===== config.mk =====
export PLATFORM = ihp-sg13g2
export DESIGN_NAME = rom_arbiter_flat
export DESIGN_NICKNAME = d
export VERILOG_FILES = /design/src/rtl/rom_arbiter_if.sv /design/src/rtl/rom_arbiter.sv /design/src/flat_wrapper.sv
export SDC_FILE = /design/constraint.sdc
export NUM_CORES = 1
export LEC_CHECK = 0
export BUFFER_PORTS_ARGS = -buffer_cell sg13g2_buf_2
export CORE_AREA = 20 20 237 240
export CTS_CLUSTER_DIAMETER = 40
export CTS_CLUSTER_SIZE = 8
export DETAILED_ROUTE_END_ITERATION = 10
export DIE_AREA = 0 0 257 260
export PLACE_DENSITY = 0.8
export SYNTH_ARGS = -nofsm -noshare
export SYNTH_HDL_FRONTEND = slang
export SYNTH_SLANG_ARGS = --single-unit

===== constraint.sdc =====
create_clock -name clk -period 0.9 [get_ports clk]
set_input_delay 0.09 -clock clk [delete_from_list [all_inputs] [get_ports clk]]
set_output_delay 0.09 -clock clk [all_outputs]
set_load 0.01 [all_outputs]

===== src/rtl/rom_arbiter_if.sv =====
// rom_arbiter_if: bundles the two requester ports and the ROM-side pins of
// rom_arbiter.
//   slave  modport : the arbiter's view (requests and ROM response in,
//                    completions, returned lines and ROM request out)
//   master modport : the requester/ROM environment's view (directions reversed)
// Signals:
//   req0_*  : port 0 (ICache refill) address/valid in, ready pulse/line out
//   req1_*  : port 1 (data-side line fetch) address/valid in, ready/line out
//   rom_*   : registered address/request out, ready pulse/line data in
//   busy_o  : arbiter is in a non-IDLE state
interface rom_arbiter_if #(
    parameter int unsigned ADDR_W = 32,
    parameter int unsigned DATA_W = 128
);
    logic [ADDR_W-1:0] req0_addr_i;
    logic              req0_valid_i;
    logic              req0_ready_o;
    logic [DATA_W-1:0] req0_data_o;

    logic [ADDR_W-1:0] req1_addr_i;
    logic              req1_valid_i;
    logic              req1_ready_o;
    logic [DATA_W-1:0] req1_data_o;

    logic [ADDR_W-1:0] rom_addr_o;
    logic              rom_valid_req_o;
    logic              rom_ready_i;
    logic [DATA_W-1:0] rom_data_i;

    logic              busy_o;

    modport slave (
        input  req0_addr_i, req0_valid_i, req1_addr_i, req1_valid_i,
        input  rom_ready_i, rom_data_i,
        output req0_ready_o, req0_data_o, req1_ready_o, req1_data_o,
        output rom_addr_o, rom_valid_req_o, busy_o
    );

    modport master (
        output req0_addr_i, req0_valid_i, req1_addr_i, req1_valid_i,
        output rom_ready_i, rom_data_i,
        input  req0_ready_o, req0_data_o, req1_ready_o, req1_data_o,
        input  rom_addr_o, rom_valid_req_o, busy_o
    );
endinterface


===== src/rtl/rom_arbiter.sv =====
// rom_arbiter: shares the single ROM port between port 0 (ICache refill) and
// port 1 (data-side line fetch). One transaction at a time: the winner's
// address is registered onto the ROM bus, and the ROM's ready pulse and line
// are routed back to the winner in the same cycle.
// Ports:
//   clk    : core clock
//   rst_n  : asynchronous active-low reset
//   bus    : rom_arbiter_if.slave (requester ports, ROM pins, busy_o)
// Build option:
//   ROM_ARB_ROUND_ROBIN_EN defined   -> a tie goes to the port that did not
//                                       win last (alternating grants)
//   ROM_ARB_ROUND_ROBIN_EN undefined -> a tie goes to port 1 (fixed priority)
module rom_arbiter #(
    parameter int unsigned ADDR_W = 32,
    parameter int unsigned DATA_W = 128
) (
    input  logic          clk,
    input  logic          rst_n,
    rom_arbiter_if.slave  bus
);

    typedef enum logic [1:0] {
        ST_IDLE = 2'd0,
        ST_BUS0 = 2'd1,
        ST_BUS1 = 2'd2,
        ST_DONE = 2'd3
    } state_t;

    state_t            r_state;
    logic              r_last_grant;
    logic [ADDR_W-1:0] r_rom_addr;
    logic              r_rom_valid;
    logic [DATA_W-1:0] r_data0;
    logic [DATA_W-1:0] r_data1;

    logic w_tie_pick1;
    logic w_grant1;
    logic w_any_valid;
    logic w_done0;
    logic w_done1;

    // Tie-break choice between the two ports
`ifdef ROM_ARB_ROUND_ROBIN_EN
    assign w_tie_pick1 = ~r_last_grant;
`else
    // Grant history is still tracked; fixed priority simply overrides it
    assign w_tie_pick1 = r_last_grant | 1'b1;
`endif

    assign w_any_valid = bus.req0_valid_i | bus.req1_valid_i;
    assign w_grant1    = bus.req1_valid_i & (~bus.req0_valid_i | w_tie_pick1);

    // ROM completion only counts while a transfer is actually on the bus
    assign w_done0 = (r_state == ST_BUS0) & bus.rom_ready_i;
    assign w_done1 = (r_state == ST_BUS1) & bus.rom_ready_i;

    // Completion is forwarded in the ROM's ready cycle; otherwise hold last line
    assign bus.req0_ready_o = w_done0;
    assign bus.req1_ready_o = w_done1;
    assign bus.req0_data_o  = w_done0 ? bus.rom_data_i : r_data0;
    assign bus.req1_data_o  = w_done1 ? bus.rom_data_i : r_data1;

    assign bus.rom_addr_o      = r_rom_addr;
    assign bus.rom_valid_req_o = r_rom_valid;
    assign bus.busy_o          = (r_state != ST_IDLE);

    // Arbitration FSM with registered ROM request and line capture
    always_ff @(posedge clk or negedge rst_n) begin
        if (!rst_n) begin
            r_state      <= ST_IDLE;
            r_last_grant <= 1'b1;
            r_rom_addr   <= '0;
            r_rom_valid  <= 1'b0;
            r_data0      <= '0;
            r_data1      <= '0;
        end else begin
            case (r_state)
                ST_IDLE: begin
                    if (w_any_valid) begin
                        r_rom_valid <= 1'b1;
                        r_rom_addr  <= w_grant1 ? bus.req1_addr_i : bus.req0_addr_i;
                        r_state     <= w_grant1 ? ST_BUS1 : ST_BUS0;
                    end
                end
                ST_BUS0: begin
                    if (bus.rom_ready_i) begin
                        r_rom_valid  <= 1'b0;
                        r_last_grant <= 1'b0;
                        r_data0      <= bus.rom_data_i;
                        r_state      <= ST_DONE;
                    end
                end
                ST_BUS1: begin
                    if (bus.rom_ready_i) begin
                        r_rom_valid  <= 1'b0;
                        r_last_grant <= 1'b1;
                        r_data1      <= bus.rom_data_i;
                        r_state      <= ST_DONE;
                    end
                end
                // One-cycle bubble so the winner can drop its valid
                ST_DONE: r_state <= ST_IDLE;
                default: r_state <= ST_IDLE;
            endcase
        end
    end

endmodule


===== src/flat_wrapper.sv =====
// flat-port wrapper written by rule: the top's interface ports become plain ports
module rom_arbiter_flat 
#(
    parameter int unsigned ADDR_W = 32,
    parameter int unsigned DATA_W = 128
)
  (clk, rst_n, bus_req0_addr_i, bus_req0_valid_i, bus_req1_addr_i, bus_req1_valid_i, bus_rom_ready_i, bus_rom_data_i, bus_req0_ready_o, bus_req0_data_o, bus_req1_ready_o, bus_req1_data_o, bus_rom_addr_o, bus_rom_valid_req_o, bus_busy_o);
  rom_arbiter_if #(.ADDR_W(ADDR_W), .DATA_W(DATA_W)) bus_i ();
  input  logic clk;
  input  logic rst_n;
  input wire logic [$bits(bus_i.req0_addr_i)-1:0] bus_req0_addr_i;
  input wire logic [$bits(bus_i.req0_valid_i)-1:0] bus_req0_valid_i;
  input wire logic [$bits(bus_i.req1_addr_i)-1:0] bus_req1_addr_i;
  input wire logic [$bits(bus_i.req1_valid_i)-1:0] bus_req1_valid_i;
  input wire logic [$bits(bus_i.rom_ready_i)-1:0] bus_rom_ready_i;
  input wire logic [$bits(bus_i.rom_data_i)-1:0] bus_rom_data_i;
  output wire logic [$bits(bus_i.req0_ready_o)-1:0] bus_req0_ready_o;
  output wire logic [$bits(bus_i.req0_data_o)-1:0] bus_req0_data_o;
  output wire logic [$bits(bus_i.req1_ready_o)-1:0] bus_req1_ready_o;
  output wire logic [$bits(bus_i.req1_data_o)-1:0] bus_req1_data_o;
  output wire logic [$bits(bus_i.rom_addr_o)-1:0] bus_rom_addr_o;
  output wire logic [$bits(bus_i.rom_valid_req_o)-1:0] bus_rom_valid_req_o;
  output wire logic [$bits(bus_i.busy_o)-1:0] bus_busy_o;
  assign bus_i.req0_addr_i = bus_req0_addr_i;
  assign bus_i.req0_valid_i = bus_req0_valid_i;
  assign bus_i.req1_addr_i = bus_req1_addr_i;
  assign bus_i.req1_valid_i = bus_req1_valid_i;
  assign bus_i.rom_ready_i = bus_rom_ready_i;
  assign bus_i.rom_data_i = bus_rom_data_i;
  assign bus_req0_ready_o = bus_i.req0_ready_o;
  assign bus_req0_data_o = bus_i.req0_data_o;
  assign bus_req1_ready_o = bus_i.req1_ready_o;
  assign bus_req1_data_o = bus_i.req1_data_o;
  assign bus_rom_addr_o = bus_i.rom_addr_o;
  assign bus_rom_valid_req_o = bus_i.rom_valid_req_o;
  assign bus_busy_o = bus_i.busy_o;
  rom_arbiter #(.ADDR_W(ADDR_W), .DATA_W(DATA_W)) u_core (.clk(clk), .rst_n(rst_n), .bus(bus_i));
endmodule

===== ihp-sg13g2_excerpts/config.mk =====
# From ihp-sg13g2/config.mk (excerpt)
# The design's config.mk overrides what is set with ?=.
export DONT_USE_CELLS += \
sg13g2_lgcp_1 \
sg13g2_sighold \
sg13g2_slgcp_1 \
sg13g2_dfrbp_2
export IO_PLACER_V ?= Metal2
export IO_PLACER_H ?= Metal3
export CORE_MARGIN ?= 17.5
export PLACE_DENSITY ?= 0.65
export MIN_ROUTING_LAYER    ?= Metal2
export MAX_ROUTING_LAYER    ?= Metal5

===== ihp-sg13g2_excerpts/tech.lef =====
# From ihp-sg13g2/lef/sg13g2_tech.lef (excerpt)
LAYER Metal2
  TYPE ROUTING ;
  DIRECTION VERTICAL ;
  PITCH 0.48 ;
  WIDTH 0.20 ;
END Metal2
LAYER Metal3
  TYPE ROUTING ;
  DIRECTION HORIZONTAL ;
  PITCH 0.42 ;
  WIDTH 0.20 ;
END Metal3
LAYER Metal4
  TYPE ROUTING ;
  DIRECTION VERTICAL ;
  PITCH 0.48 ;
  WIDTH 0.20 ;
END Metal4
LAYER Metal5
  TYPE ROUTING ;
  DIRECTION HORIZONTAL ;
  PITCH 0.42 ;
  WIDTH 0.20 ;
END Metal5
# From ihp-sg13g2/lef/sg13g2_stdcell.lef (excerpt)
SITE CoreSite
  CLASS CORE ;
  SIZE 0.48 BY 3.78 ;
END CoreSite

===== ihp-sg13g2_excerpts/setRC.tcl =====
# From ihp-sg13g2/setRC.tcl (excerpt)
# Resistance in kohm and capacitance in pF, per um of wire. Final timing uses extracted values instead.
set_layer_rc -layer Metal2 -resistance 2.53519E-03 -capacitance 1.69121E-04
set_layer_rc -layer Metal3 -resistance 1.54329E-03 -capacitance 1.82832E-04
set_layer_rc -layer Metal4 -resistance 6.31424E-04 -capacitance 1.66454E-04
set_layer_rc -layer Metal5 -resistance 6.84051E-04 -capacitance 8.57431E-05
set_wire_rc -signal -resistance 2.07259E-03 -capacitance 1.73072E-04
set_wire_rc -clock -resistance 2.48603E-03 -capacitance 1.44812E-04

===== ihp-sg13g2_excerpts/cells.lib =====
/* Excerpt of the cell library that the flow read, with its values unchanged. Cells: for some kinds
   of gate, the type with the most total area after synthesis (run 1). It also covers part of the
   worst setup path after synthesis (run 1). Delay tables are given for some arcs of that path, cut
   to the rows and columns near its slews and loads. Of an arc's conditions, only those that set its
   delay on the path are kept. Other cells, attributes and tables are omitted. */
/* ihp-sg13g2/lib/sg13g2_stdcell_typ_1p20V_25C.lib */
library (sg13g2_stdcell_typ_1p20V_25C) {
  delay_model : table_lookup;
  capacitive_load_unit (1,pf);
  leakage_power_unit : "1pW";
  time_unit : "1ns";
  voltage_unit : "1V";
  nom_temperature : 25;
  nom_voltage : 1.2;
  operating_conditions (sg13g2_stdcell_typ_1p20V_25C) {
    process : 1;
    temperature : 25;
    voltage : 1.2;
  }
  lu_table_template (TIMING_DELAY_7x7ds1) {
    variable_1 : input_net_transition;
    variable_2 : total_output_net_capacitance;
  }
  cell (sg13g2_buf_4) {
    area : 14.5152;
    pin (X) {
      direction : "output";
      function : "A";
      timing () {
        related_pin : "A";
        timing_sense : positive_unate;
        timing_type : combinational;
        cell_rise (TIMING_DELAY_7x7ds1) {
          index_1 ("0.0186, 0.0966");
          index_2 ("0.001, 0.0936");
          values ( \
            "0.0708627, 0.146472", \
            "0.112562, 0.189354" \
          );
        }
      }
    }
    pin (A) {
      direction : "input";
      capacitance : 0.00370215;
      rise_capacitance : 0.0038592;
      fall_capacitance : 0.00354511;
    }
  }
  cell (sg13g2_buf_8) {
    area : 23.5872;
    cell_leakage_power : 692.69;
    pin (X) {
      direction : "output";
      function : "A";
      timing () {
        related_pin : "A";
        timing_sense : positive_unate;
        timing_type : combinational;
        cell_rise (TIMING_DELAY_7x7ds1) {
          index_1 ("0.0186, 0.0966, 0.174");
          index_2 ("0.001, 0.1872");
          values ( \
            "0.0558704, 0.128711", \
            "0.0936785, 0.167695", \
            "0.118276, 0.194256" \
          );
        }
      }
    }
    pin (A) {
      direction : "input";
      capacitance : 0.00856578;
      rise_capacitance : 0.00870885;
      fall_capacitance : 0.00842272;
    }
  }
  cell (sg13g2_dfrbpq_1) {
    area : 48.9888;
    cell_leakage_power : 510.516;
    pin (Q) {
      direction : "output";
      function : "IQ";
      timing () {
        related_pin : "CLK";
        timing_sense : non_unate;
        timing_type : rising_edge;
        cell_rise (TIMING_DELAY_7x7ds1) {
          index_1 ("0.0186, 0.0966");
          index_2 ("0.001, 0.0234");
          values ( \
            "0.156312, 0.221556", \
            "0.193883, 0.259702" \
          );
        }
      }
    }
    pin (CLK) {
      direction : "input";
      capacitance : 0.00276968;
      rise_capacitance : 0.00296935;
      fall_capacitance : 0.00253673;
    }
    pin (D) {
      direction : "input";
      capacitance : 0.00141962;
      rise_capacitance : 0.00140953;
      fall_capacitance : 0.00142972;
    }
    pin (RESET_B) {
      direction : "input";
      capacitance : 0.00508666;
      rise_capacitance : 0.00509659;
      fall_capacitance : 0.00507838;
    }
    ff (IQ,IQN) {
      clear : "RESET_B'";
      clocked_on : "CLK";
      next_state : "D";
    }
  }
  cell (sg13g2_inv_1) {
    area : 5.4432;
    cell_leakage_power : 63.0032;
    pin (Y) {
      direction : "output";
      function : "!(A)";
    }
    pin (A) {
      direction : "input";
      capacitance : 0.00286745;
      rise_capacitance : 0.0029192;
      fall_capacitance : 0.00281571;
    }
  }
  cell (sg13g2_mux2_1) {
    area : 18.144;
    cell_leakage_power : 246.339;
    pin (X) {
      direction : "output";
      function : "(!S*A0)+(S*A1)";
      timing () {
        related_pin : "S";
        timing_sense : negative_unate;
        timing_type : combinational;
        when : "(A0 * !A1)";
        cell_fall (TIMING_DELAY_7x7ds1) {
          index_1 ("0.0186, 0.0966");
          index_2 ("0.001, 0.0234");
          values ( \
            "0.138607, 0.204684", \
            "0.171992, 0.237997" \
          );
        }
      }
    }
    pin (A0) {
      direction : "input";
      capacitance : 0.00278055;
      rise_capacitance : 0.00282301;
      fall_capacitance : 0.00273808;
    }
    pin (A1) {
      direction : "input";
      capacitance : 0.00288461;
      rise_capacitance : 0.0029269;
      fall_capacitance : 0.00284232;
    }
    pin (S) {
      direction : "input";
      capacitance : 0.00505031;
      rise_capacitance : 0.00509659;
      fall_capacitance : 0.00500403;
    }
  }
  cell (sg13g2_nand3b_1) {
    area : 12.7008;
    cell_leakage_power : 134.524;
    pin (Y) {
      direction : "output";
      function : "!(!A_N*B*C)";
      timing () {
        related_pin : "A_N";
        timing_sense : positive_unate;
        timing_type : combinational;
        cell_rise (TIMING_DELAY_7x7ds1) {
          index_1 ("0.0186, 0.0966");
          index_2 ("0.001, 0.0234, 0.039");
          values ( \
            "0.0549079, 0.1195, 0.162832", \
            "0.088347, 0.153572, 0.19705" \
          );
        }
      }
    }
    pin (A_N) {
      direction : "input";
      capacitance : 0.00222256;
      rise_capacitance : 0.00225252;
      fall_capacitance : 0.00219259;
    }
    pin (B) {
      direction : "input";
      capacitance : 0.00297309;
      rise_capacitance : 0.00307879;
      fall_capacitance : 0.00286738;
    }
    pin (C) {
      direction : "input";
      capacitance : 0.00298984;
      rise_capacitance : 0.00311115;
      fall_capacitance : 0.00286853;
    }
  }
}

* The excerpt's cells in the synthesized netlist (run 1) *
instances and area
  library cell     count  total area (um2)
  dfrbpq_1         291    14255.7
  mux2_1           320    5806.1
  buf_8            27     636.9
  buf_4            4      58.1
  nand3b_1         2      25.4
  inv_1            4      21.8
  other types (9)  17     165.1
  total            665    20969.0

* Cell delays on the worst setup path before layout (run 1) *
No wires, ideal clock.

launch
  path type = register to register
  launch clock arrival = 0.0000 ns

arc by arc
  library cell  timing arc  edge in and out  slew at the input (ns)  load (pF)  cell delay (ns)
  dfrbpq_1      CLK -> Q    rise -> rise     0.0000                  0.0087     0.1698
  buf_8         A -> X      rise -> rise     0.0467                  0.0201     0.0770
  nand3b_1      A_N -> Y    rise -> rise     0.0248                  0.0039     0.0658
  buf_4         A -> X      rise -> rise     0.0427                  0.0203     0.0996
  buf_8         A -> X      rise -> rise     0.0383                  0.0871     0.0992
  buf_8         A -> X      rise -> rise     0.0566                  0.0510     0.0940
  mux2_1        S -> X      rise -> fall     0.0400                  0.0114     0.1785

at the end point
  data arrival time = 0.7840 ns
  data required time = 0.7683 ns
  setup slack = -0.0157 ns

==> results.txt, run 1 <==
The flow ran to the end, but the final reports show violations. The final reports fail on setup timing. The post-place instance area came out at 26,600 um2. The net count of the finished layout is 1,799. The fraction of the yosys area taken by sequential cells is 68.0%. The global-route wire length before repair came out at 89,000 um. After technology mapping, the gate count stands at 665.

From synthesis to final layout, the design area changed by 68.2%. The starting utilization of the core area is 45.0%. The total length of routed Metal3 wires came out at 27,200 um. The floorplan has 57 rows.

The initial antenna violation count is 0. Dividing the detail-routed wire length by the instance count gives 42.1 um. The total Metal4 wirelength after detailed routing is 2670 um. The largest net degree at the start of global routing is 9. For the pin with the worst max-slew slack, the measured transition is 0.249 ns. The flow inserted 0 tap cells. The cell family contributing the most delay on the critical path is buffers and inverters. The mux cell area share after synthesis is 27.7%. The layout has 1,480 filler cells. The number of warnings reported in the yosys synthesis log is 1.

The leakage component of the power is 1190 nW. The synthesized flop and latch total is 291. The count of non-filler cells in the finished layout is 1,641. The max-capacitance violation count came out at 0. The total inserted antenna cells is 0. Summing over every cut layer, the via total after detailed routing is 9,763. The global-route congestion overflow total is 0.

The startpoint identified for the worst register-to-register timing path is u_core.r_state[0]$_DFFE_PN0P_. The worst path in the final design needs a cycle of 1.41 ns, including I/O delays and setup. The worst setup path is captured at a flip-flop. The tightest min-delay check is of the input port to flip-flop type. Measured against its own limit, the worst slew margin works out to 90.1%. The number of H-tree levels is 3. The total wirelength of the detailed-routed design came out at 69,000 um.

Setup repair after global routing could not meet its margin everywhere. The clock net in this run drives a total of 291 sinks. The clock latency at the later pin of the worst-skew pair came out at 0.33 ns. The weighted congestion at the end of routability-driven global placement is 0.609.

The final clock skew is 0.0142 ns. The max-fanout violation count is 0. The fraction of final layout cells sized beyond drive strength 1 came out at 46.2%. The longest clock path from root to sink contains 3 buffers. The via count of the first global-routing pass is 9,897. The number of input and output port buffers inserted is 488.

The type of the worst setup path is flip-flop to flip-flop. The I/O pin count came out at 489. For flop-to-flop paths, the worst setup slack is -0.51 ns. Static timing analysis puts the maximum clock frequency at 712 MHz. Counting tap cells, the placed design contains a total of 1,261 instances. The worst reg-to-reg path cell count came out at 11. The count of antenna-violating nets left after detailed routing is 0.

The full die area came out at 66,800 um2. The TritonCTS clock tree is built. The worst register-to-register path ends at u_core.r_data1[116]$_DFFE_PN0P_. The simple-gate area share of the yosys netlist came out at 0.234%. The area of the mapped netlist came out at 21,000 um2. The cell at the slowest stage of the critical path is sg13g2_dfrbpq_1. The number of unique standard cell types used by synthesis came out at 15. The delay of the slowest critical-path stage came out at 0.18 ns.

The final period utilization is 156%. The most numerous cell type found on the critical path is sg13g2_buf_1. The required time at the endpoint of the critical path came out at 1.11 ns. The clock transition at the registers of the reported paths is 0.03 ns. The synthesized area divided by synthesized cell count came out at 31.5 um2. The launch instance of the worst min-delay path is bus_rom_data_i[80]. By area, the combinational part of the netlist is dominated by multiplexers. TritonCTS created 59 clock buffers. After detailed routing, the number of remaining DRC violations is 0.

After detailed routing, the number of vias per cell comes to 5.95. The number of buffer and inverter stages on the critical path came out at 9. The standard cell core area is 46,600 um2. The maximum fanout along the worst path is 7. From left edge to right edge, the die measures 257 um. The total routing usage reported by global routing is 12.0%.

The worst hold path stage count came out at 2. The iteration count of the initial detailed-routing pass came out at 4. The path with the worst hold slack has its endpoint at u_core.r_data1[80]$_DFFE_PN0P_. The data arrival at the endpoint of the critical path came out at 1.62 ns. Traced cell by cell, the critical path runs through nand3b_1 -> buf_8 -> buf_16 -> buf_8 -> mux2_1 -> buf_1 -> buf_1 -> buf_1 -> buf_1 -> buf_1 -> buf_1. The cell at the root of the clock tree is sg13g2_buf_8.

Summed over all nets, the half-perimeter wirelength after detailed placement is 42,500 um. The worst ir drop on vdd is 35.4 mV. The startpoint type of the worst setup path is a flip-flop. The wire length the detailed router placed on Metal2 came out at 39,100 um. The number of nets produced by synthesis is 862. From bottom edge to top edge, the die measures 260 um. The xor and xnor fraction of the mapped netlist area is 0.0692%.

The number of max-slew violations in the final report is 0. The count of final hold-check violations came to 0. The final cell area excluding filler cells came out at 35,300 um2. The synthesized netlist devotes 0.260% of its cell area to compound gates. The setup-violating endpoint count in the final report came out at 532. The minimum setup slack in the final design came out at -0.505 ns.

The number of design-rule violations left by the first detailed-router iteration is 637. The cell area power density is 1940 nW/um2. The number of stages on the worst setup path is 11.
==> flip-flops by register name (all words and copies together), names as in the netlist <==
register / cells
u_core.r_state: 2
u_core.r_data0: 128
u_core.r_data1: 128
u_core.bus.rom_valid_req_o: 1
u_core.bus.rom_addr_o: 32
==> layout by cell type (no fill, tap or decap), types with 8 or more instances in the layout <==
cell type	instances
sg13g2_buf_2	510
sg13g2_mux2_1	299
sg13g2_dfrbpq_1	290
sg13g2_buf_1	154
sg13g2_dlygate4sd3_1	122
sg13g2_buf_16	105
sg13g2_buf_8	96
sg13g2_mux2_2	21
sg13g2_inv_2	10
sg13g2_inv_1	8
==> through the flow <==
| step | setup slack (ns) | hold slack (ns) | setup TNS, ns | utilization [%] | power [W] |
|---|---|---|---|---|---|
| after floorplan | -0.000923 | 0.187 | -0.0185 | - | 0.0363 |
| after global placement | -0.116 | 0.301 | -19.53 | 57.1 | 0.0450 |
| after detailed placement | -0.162 | 0.305 | -27.66 | 57.1 | 0.0454 |
| after CTS | -0.483 | 0.00244 | -122.25 | 72.5 | 0.0638 |
| after global routing | -0.575 | 0.000591 | -169.49 | 75.6 | 0.0702 |
| final | -0.505 | 0.0183 | -131.67 | 75.6 | 0.0683 |
==> synth_stat cells, drive strengths merged <==
master | instances | share of area, %
a21o | 1 | 0.061
a21oi | 2 | 0.11
buf | 39 | 3.7
dfrbpq | 291 | 68
inv | 4 | 0.10
mux2 | 320 | 28
nand2 | 1 | 0.035
nand3b | 2 | 0.12
nor2 | 1 | 0.035
o21ai | 2 | 0.087
or2 | 1 | 0.043
xor2 | 1 | 0.069
==> worst max path at each step <==
stage | slack (ns) | start | to
final | -0.51 | u_core.r_state[0]$_DFFE_PN0P_ | u_core.r_data1[116]$_DFFE_PN0P_
after global routing | -0.57 | u_core.r_state[1]$_DFFE_PN0P_ | bus_req0_data_o[90]
after CTS | -0.48 | u_core.r_state[0]$_DFFE_PN0P_ | bus_req1_data_o[35]
after detailed placement | -0.16 | u_core.r_state[1]$_DFFE_PN0P_ | bus_req0_data_o[57]
after global placement | -0.12 | u_core.r_state[0]$_DFFE_PN0P_ | bus_req1_data_o[43]
after floorplan | -0.0009 | u_core.r_state[1]$_DFFE_PN0P_ | u_core.bus.rom_addr_o[10]$_DFFE_PN0P_
==> power breakdown <==
| group | switching (W) | internal, W | total [W] |
|---|---|---|---|
| sequential | 0.00165 | 0.0265 | 0.0281 |
| clock | 0.00495 | 0.0111 | 0.0161 |
| combinational | 0.0104 | 0.0137 | 0.0241 |
==> timing repair <==
item	in CTS	in global routing
hold endpoints to repair	171	1
hold buffers	121	1
endpoints found under the setup margin	505	537
resized for setup	93	124
pin swaps	1	0
setup buffers	82	98
==> area by class of cell <==
| class | instances | area, um2 | area share, % |
|---|---|---|---|
| Inverter | 4 | 27.2 | 0.0771 |
| Clock inverter | 21 | 165 | 0.468 |
| Sequential cell | 291 | 14300 | 40.4 |
| Clock buffer | 79 | 3130 | 8.86 |
| Timing Repair Buffer | 915 | 11700 | 33.3 |
| Multi-Input combinational cell | 331 | 5960 | 16.9 |
==> layer usage <==
| layer | share of wire [%] | track usage (%) | vias up |
|---|---|---|---|
| Metal5 | 0.022 | 0 | - |
| Metal4 | 3.9 | 0.250 | 2 |
| Metal3 | 39 | 17.2 | 302 |
| Metal2 | 57 | 32.2 | 4928 |
| Metal1 | - | - | 4531 |
==> kinds of logic after synthesis <==
family,after synthesis
muxes,320
DFF,291
buffers and inverters,43
AOI/OAI and AO/OA,5
and+or+nand+nor,5
xor gates and xnor gates,1
No activity file was read; power rests on OpenSTA's default activity.
==> inputs of run 2 (changes only) <==
--- a/config.mk
+++ b/config.mk
@@ -5,13 +5,15 @@
 export SDC_FILE = /design/constraint.sdc
 export NUM_CORES = 1
 export LEC_CHECK = 0
+export ABC_CLOCK_PERIOD_IN_PS = 900
 export BUFFER_PORTS_ARGS = -buffer_cell sg13g2_buf_2
 export CORE_AREA = 20 20 237 240
+export CTS_BUF_LIST = sg13g2_buf_16
 export CTS_CLUSTER_DIAMETER = 40
 export CTS_CLUSTER_SIZE = 8
 export DETAILED_ROUTE_END_ITERATION = 10
 export DIE_AREA = 0 0 257 260
-export PLACE_DENSITY = 0.8
+export PLACE_DENSITY = 0.76
 export SYNTH_ARGS = -nofsm -noshare
 export SYNTH_HDL_FRONTEND = slang
 export SYNTH_SLANG_ARGS = --single-unit
==> results.txt, run 2 (synthesis gave the netlist of run 1 again) <==
The I/O pin count was 489 (unchanged). The worst ir drop on vdd is 30.4 mV (-14%). The cell area power density is 1990 nW/um2 (+2.9%). The number of design-rule violations left by the first detailed-router iteration is 438 (-31%).

The starting utilization of the core area came to 45.0% (unchanged). The library cell used most frequently in the layout, excluding fill and tap cells, is sg13g2_buf_2. The number of max-slew violations in the final report came out at 0 (unchanged).

The delay of the slowest critical-path stage came out at 0.18 ns (about the same). Among cell families on the critical path, the largest total delay comes from buffers and inverters. The wire length the detailed router placed on Metal2 came out at 32,900 um (-16%).

The data arrival at the endpoint of the critical path was 1.26 ns (-0.36 ns). The library cells used most frequently in the layout, excluding fill and tap cells, are 518 x sg13g2_buf_2, 310 x sg13g2_mux2_1, 290 x sg13g2_dfrbpq_1. The detailed-route wire length per cell is 39.3 um (-6.5%). The detailed-route DRC error count is 0 (unchanged).

The total wirelength of the detailed-routed design came to 61,100 um (-11%). The number of tap cells inserted was 0 (unchanged). The minimum setup slack in the final design came out at -0.452 ns (+0.0537 ns). The number of stages on the worst setup path is 7 (-4). The number of buffer and inverter stages on the critical path was 5 (-4). The total via count after detailed routing came out at 8,978 (-8.0%).

The via count of the first global-routing pass came out at 9,686 (-2.1%). The count of final hold-check violations is 0 (unchanged). The worst reg-to-reg path cell count came to 9 (-2). The relative slew slack is 91.1% (+1.1 points). The startpoint identified for the worst register-to-register timing path is u_core.r_state[1]$_DFFE_PN0P_. The post-detailed-placement half-perimeter wirelength came out at 42,300 um (-0.38%). The global-route wire length before repair is 82,700 um (-7.2%).

The standard cell core area is 46,600 um2 (unchanged). The critical path goes through nand3b_1 -> buf_8 -> buf_16 -> buf_16 -> buf_16 -> mux2_1 -> buf_2. The classification of the worst-slack hold path is input port to flip-flop. The worst slack after detailed placement was -0.382 ns (-0.220 ns).

The highest metal layer carrying signal wires in the routed design is Metal5. The net count of the finished layout came out at 1,715 (-4.7%). The number of vias per cell came out at 5.77 (-3.0%). The flow ran to the end, but the final reports show violations. The slowest stage of the critical path belongs to the cell sg13g2_dfrbpq_1. The total Metal4 wirelength after detailed routing came out at 1210 um (-55%).

The checks that failed: setup timing. The leakage component of the power is 1220 nW (+2.8%). The total inserted antenna cells came to 0 (unchanged). The cell occurring most often along the worst timing path is sg13g2_buf_16.

The number of sinks handled by clock tree synthesis is 291 (unchanged). The clock latency at the later pin of the worst-skew pair was 0.28 ns (-0.05 ns). The capturing element type of the critical path is an output port. The fraction of final layout cells sized beyond drive strength 1 came out at 47.9% (+1.7 points). The maximum fanout along the worst path came out at 8 (+1). The post-place instance area came out at 26,700 um2 (+0.42%). The y dimension of the die is 260 um (unchanged). The worst hold path stage count came to 2 (unchanged). The achievable frequency is 740 MHz (+4.0%). The total length of routed Metal3 wires is 27,000 um (-0.83%).

The full die area came out at 66,800 um2 (unchanged). The final clock skew is 0.00909 ns (-0.00507 ns). The max-fanout violation count came out at 0 (unchanged).

The setup-violating endpoint count in the final report came out at 526 (-1.1%). The max-capacitance violation count was 0 (unchanged). The width of the die is 257 um (unchanged). The total routing usage reported by global routing came out at 11.0% (-1.0 points). The critical path startpoint is u_core.r_state[1]$_DFFE_PN0P_. The final period utilization came out at 150% (-6.0 points). The clock period minus final worst setup slack is 1.35 ns (-0.0537 ns).

Setup repair after global routing could not meet its margin everywhere. The number of buffers added by the clock tree synthesis step was 60 (+1.7%). The worst setup path is launched from a flip-flop. The initial antenna violation count is 0 (unchanged). The number of H-tree levels is 3 (unchanged). The startpoint identified for the worst hold timing path is bus_rom_data_i[68]. The weighted congestion at the end of routability-driven global placement came out at 0.625 (+2.7%). The number of input and output port buffers inserted came out at 488 (unchanged). The number of standard-cell rows in the floorplan is 57 (unchanged).

The count of antenna-violating nets left after detailed routing came out at 0 (unchanged). The slew at the pin closest to its max-slew limit came to 0.222 ns (-0.0268 ns). In this run the clock root is driven by a sg13g2_buf_16.

The largest net degree at the start of global routing came out at 9 (unchanged). The maximum root-to-sink buffer count came to 3 (unchanged). TritonCTS built the clock tree. Relative to the synthesized area, the layout overhead comes to 62.4%.

The iteration count of the initial detailed-routing pass came out at 4 (unchanged). The global-route congestion overflow total came to 0 (unchanged). The clock transition at the registers of the reported paths came out at 0.02 ns (about the same). The required time at the endpoint of the critical path is 0.81 ns (-0.30 ns). The final cell area excluding filler cells came out at 34,100 um2 (-3.5%). The type of the worst setup path is flip-flop to output port.
[run 2: cell count changes in the layout (fill, tap and decap cells not counted), sizes merged]
cell and delta:
buf +17, inv +8, dlygate4sd3 -111
[run 2: worst register-to-register path, delay by kind of cell (launching register included)]
family | cells | stage delay, ns
flops | 1 | 0.18
buf+inv | 7 | 0.56
mux | 1 | 0.16
simple gates | 1 | 0.16
[run 2: final cells by class]
type	instances	area, um2
clock buffer	70	3180
clock inverter	29	214
fill	1643	12600
inverter	4	27.2
multi-input combinational	331	5940
sequential	291	14300
timing repair buffer	830	10400
[run 2: worst paths after layout]
path                                                         end  slack (ns)
max                                          bus_req0_data_o[59]       -0.45
min                               u_core.r_data0[68]$_DFFE_PN0P_        0.04
max reg2reg                        u_core.r_data0[8]$_DFFE_PN0P_       -0.27
min reg2reg                u_core.bus.rom_addr_o[24]$_DFFE_PN0P_        0.31
max in group asynchronous        u_core.r_data1[113]$_DFFE_PN0P_        0.41
min in group asynchronous         u_core.r_data1[37]$_DFFE_PN0P_        0.15
[run 2: layer usage]
| layer | track usage, % | vias up |
|---|---|---|
| Metal1 | - | 4355 |
| Metal2 | 27.3 | 4452 |
| Metal3 | 17.6 | 169 |
| Metal4 | 0.0577 | 2 |
| Metal5 | 0 | - |
[run 2: power breakdown]
part | switching, W | internal, W
Clock | 0.00489 | 0.0114
Combinational | 0.00986 | 0.0137
Sequential | 0.00148 | 0.0265
[run 2: what timing repair did]
| item | CTS | global route |
|---|---|---|
| resized for setup | 111 | 99 |
| setup buffers | 147 | 86 |
| cloned | 0 | 0 |
| endpoints found under the setup margin | 503 | 541 |
| pin swaps | 2 | 0 |
| hold buffers | 9 | 2 |
| endpoints found under the hold margin | 12 | 2 |
[run 2: metrics by stage]
stage               power [W]  TNS (ns)  cells  hold WS (ns)  util, %
finish                 0.0679   -117.95   1555        0.0378     73.0
global route           0.0700   -151.75   1555      -0.00147     73.0
CTS                    0.0653   -122.53   1516       0.00143     70.8
detailed placement     0.0454    -46.82   1263         0.307     57.3
global placement       0.0451    -24.87   1262         0.305     57.3
floorplan              0.0363   -0.0185    665         0.187        -
==> inputs of run 3 (changes only) <==
--- a/config.mk
+++ b/config.mk
@@ -17,3 +17,4 @@
 export SYNTH_ARGS = -nofsm -noshare
 export SYNTH_HDL_FRONTEND = slang
 export SYNTH_SLANG_ARGS = --single-unit
+export TNS_END_PERCENT = 1
==> results.txt, run 3 (synthesis gave the netlist of run 1 again) <==
The worst slack after detailed placement came out at -0.171 ns (+0.211 ns). The number of input and output port buffers inserted is 488 (unchanged). The number of buffer and inverter stages on the critical path came out at 5 (unchanged).

The achievable frequency is 760 MHz (+2.7%). The wire length the detailed router placed on Metal2 came out at 27,400 um (-17%). The standard cell core area came to 46,600 um2 (unchanged). The number of H-tree levels is 3 (unchanged).

The maximum root-to-sink buffer count came out at 3 (unchanged). The leakage component of the power came out at 1320 nW (+7.7%). The setup-violating endpoint count in the final report came out at 496 (-5.7%). The number of fillers in the final layout came to 1,841 (+12%). The TritonCTS clock tree is built. The via count of the first global-routing pass is 9,108 (-6.0%). The slew at the pin closest to its max-slew limit came out at 0.235 ns (+0.0126 ns). The detailed-route wire length per cell came out at 37.8 um (-3.9%). The max-capacitance violation count is 0 (unchanged). The global-route congestion overflow total came out at 0 (unchanged). The detailed-route DRC error count is 0 (unchanged).

The most numerous cell type found on the critical path is sg13g2_buf_16. The total wirelength of the detailed-routed design came out at 53,200 um (-13%). The total inserted antenna cells is 0 (unchanged). The full die area came to 66,800 um2 (unchanged). The run finished, with violations left.

In the layout the commonest cells are 506 x sg13g2_buf_2, 318 x sg13g2_mux2_1, 289 x sg13g2_dfrbpq_1. The sequential standard cell area is 14,300 um2 (about the same). Setup repair after global routing could not meet its margin everywhere. The final clock skew came out at 0.00904 ns (-0.0000583 ns).

The global-route wire length before repair is 75,800 um (-8.3%). The final period utilization is 146% (-4.0 points). Leaving out fill and tap cells, the most frequent cell in the layout is sg13g2_buf_2. The tightest min-delay check is of the input port to flip-flop type. The weighted congestion at the end of routability-driven global placement is 0.619 (-1.1%). The number of vias per cell is 5.72 (-0.85%). Traced cell by cell, the critical path runs through nand3b_1 -> buf_4 -> buf_16 -> buf_16 -> buf_16 -> mux2_1 -> buf_2. The minimum setup slack in the final design is -0.416 ns (+0.0356 ns).

The count of antenna-violating nets left after detailed routing came out at 0 (unchanged). The total Metal4 wirelength after detailed routing is 756 um (-37%). The post-place instance area came to 26,900 um2 (+0.51%).

The clock transition at the registers of the reported paths came out at 0.02 ns (about the same). The post-detailed-placement half-perimeter wirelength came out at 41,600 um (-1.6%). The total via count after detailed routing came out at 8,066 (-10%).

Broken down by cell family, the worst path's largest delay share belongs to buffers and inverters. The count of final hold-check violations came out at 0 (unchanged). The delay of the slowest critical-path stage is 0.18 ns (about the same). The worst setup path is captured at an output port. The post-route total power is 0.0634 W (-6.6%). The number of tap cells inserted is 0 (unchanged). The checks that failed: setup timing.

The I/O pin count is 489 (unchanged). The width of the die is 257 um (unchanged). The clock period minus final worst setup slack came to 1.32 ns (-0.0356 ns). The final cell area excluding filler cells came out at 31,600 um2 (-7.2%).

The cell area power density is 2000 nW/um2 (+0.61%). The number of standard-cell rows in the floorplan came out at 57 (unchanged). CTS placed an instance of sg13g2_buf_16 at the clock tree root.

The initial antenna violation count came to 0 (unchanged). The final setup TNS is -100.14 ns (+17.81 ns). The starting utilization of the core area came out at 45.0% (unchanged).

The fraction of final layout cells sized beyond drive strength 1 is 50.6% (+2.7 points). The post-layout utilization of the core came to 67.8% (-5.2 points). The area occupied by multi-input gates is 5930 um2 (-0.24%). The maximum fanout along the worst path is 8 (unchanged). The largest individual stage delay along the critical path comes from the cell sg13g2_dfrbpq_2. The relative slew slack was 90.6% (-0.50 points).

The y dimension of the die is 260 um (unchanged). The worst setup path is launched from a flip-flop. The required time at the endpoint of the critical path came out at 0.81 ns (about the same). The number of design-rule violations left by the first detailed-router iteration came out at 306 (-30%). The total routing usage reported by global routing came out at 10.1% (-0.95 points). The clock latency at the later pin of the worst-skew pair came to 0.27 ns (about the same). The largest net degree at the start of global routing came out at 9 (unchanged).

The net count of the finished layout is 1,565 (-8.7%). The worst ir drop on vdd came out at 14.1 mV (-54%). From synthesis to final layout, the design area changed by 50.8%.

The max-fanout violation count is 0 (unchanged). By startpoint and endpoint, the worst setup path is classified as flip-flop to output port. The data arrival at the endpoint of the critical path is 1.23 ns (-0.03 ns). The iteration count of the initial detailed-routing pass is 6 (+2).

The total length of routed Metal3 wires was 25,100 um (-6.8%). The number of max-slew violations in the final report is 0 (unchanged). The number of buffers added by the clock tree synthesis step is 62 (+3.3%). The number of sinks handled by clock tree synthesis is 291 (unchanged).
-- run 3: cell count changes in the layout (fill, tap and decap cells not counted) --
cell                  previous run  this run
sg13g2_buf_16                  131        90
sg13g2_dlygate4sd3_1            11        13
sg13g2_buf_4                     6        25
sg13g2_buf_2                   518       506
sg13g2_inv_1                    17        14
sg13g2_mux2_1                  310       318
sg13g2_inv_4                     9        13
sg13g2_buf_8                    62        64
sg13g2_mux2_2                   10         2
sg13g2_dfrbpq_2                  1         2
sg13g2_buf_1                   172        52
sg13g2_inv_2                     7        10
sg13g2_dfrbpq_1                290       289
-- run 3: per-stage QoR --
stage	instances	hold WS (ns)
CTS	1401	0.000753
global placement	1263	0.300
detailed placement	1264	0.305
floorplan	665	0.187
global route	1409	0.00343
finish	1409	0.0330
-- run 3: routing by layer --
layer	vias up	share of wire, %	track usage (%)
Metal3	88	47	16.9
Metal4	0	1.4	0.0833
Metal1	4066	-	-
Metal5	-	0	0
Metal2	3912	51	23.9
-- run 3: worst reg2reg max path, stage by stage, from the launching register on --
cell	delay, ns
sg13g2_dfrbpq_2	0.18
sg13g2_nand3b_1	0.12
sg13g2_buf_4	0.12
sg13g2_buf_16	0.09
sg13g2_buf_16	0.09
sg13g2_buf_16	0.07
sg13g2_mux2_1	0.17
sg13g2_buf_1	0.09
sg13g2_buf_1	0.07
-- run 3: final cells by class --
class / count / share of cell area, %
Clock buffer: 72 / 10.3
Sequential cell: 291 / 45.1
Clock inverter: 33 / 0.849
Inverter: 4 / 0.0689
Timing Repair Buffer: 678 / 24.9
Multi-Input combinational cell: 331 / 18.8
-- run 3: worst paths after layout --
kind                                                startpoint                                    end  slack [ns]  cells past startpoint
worst min register to register  u_core.r_data0[65]$_DFFE_PN0P_         u_core.r_data0[65]$_DFFE_PN0P_        0.32                      1
max in group asynchronous                                rst_n        u_core.r_data1[101]$_DFFE_PN0P_        0.19                      5
worst max register to register   u_core.r_state[0]$_DFFE_PN0P_        u_core.r_data1[118]$_DFFE_PN0P_       -0.22                      8
min in group asynchronous                                rst_n  u_core.bus.rom_addr_o[13]$_DFFE_PN0P_        0.09                      1
worst min-delay path                        bus_rom_data_i[24]         u_core.r_data0[24]$_DFFE_PN0P_        0.03                      2
worst max-delay path             u_core.r_state[0]$_DFFE_PN0P_                   bus_req1_data_o[118]       -0.42                      7
-- run 3: power breakdown --
group	internal [W]	total (W)	switching (W)
Clock	0.0118	0.0167	0.00488
Sequential	0.0265	0.0278	0.00130
Combinational	0.0105	0.0189	0.00844
-- run 3: repair_timing --
action	in CTS	in global routing
setup buffers	19	8
hold buffers	13	0
pin swaps	1	1
endpoints found under the hold margin	18	0
endpoints found under the setup margin	520	536
resized for setup	62	14
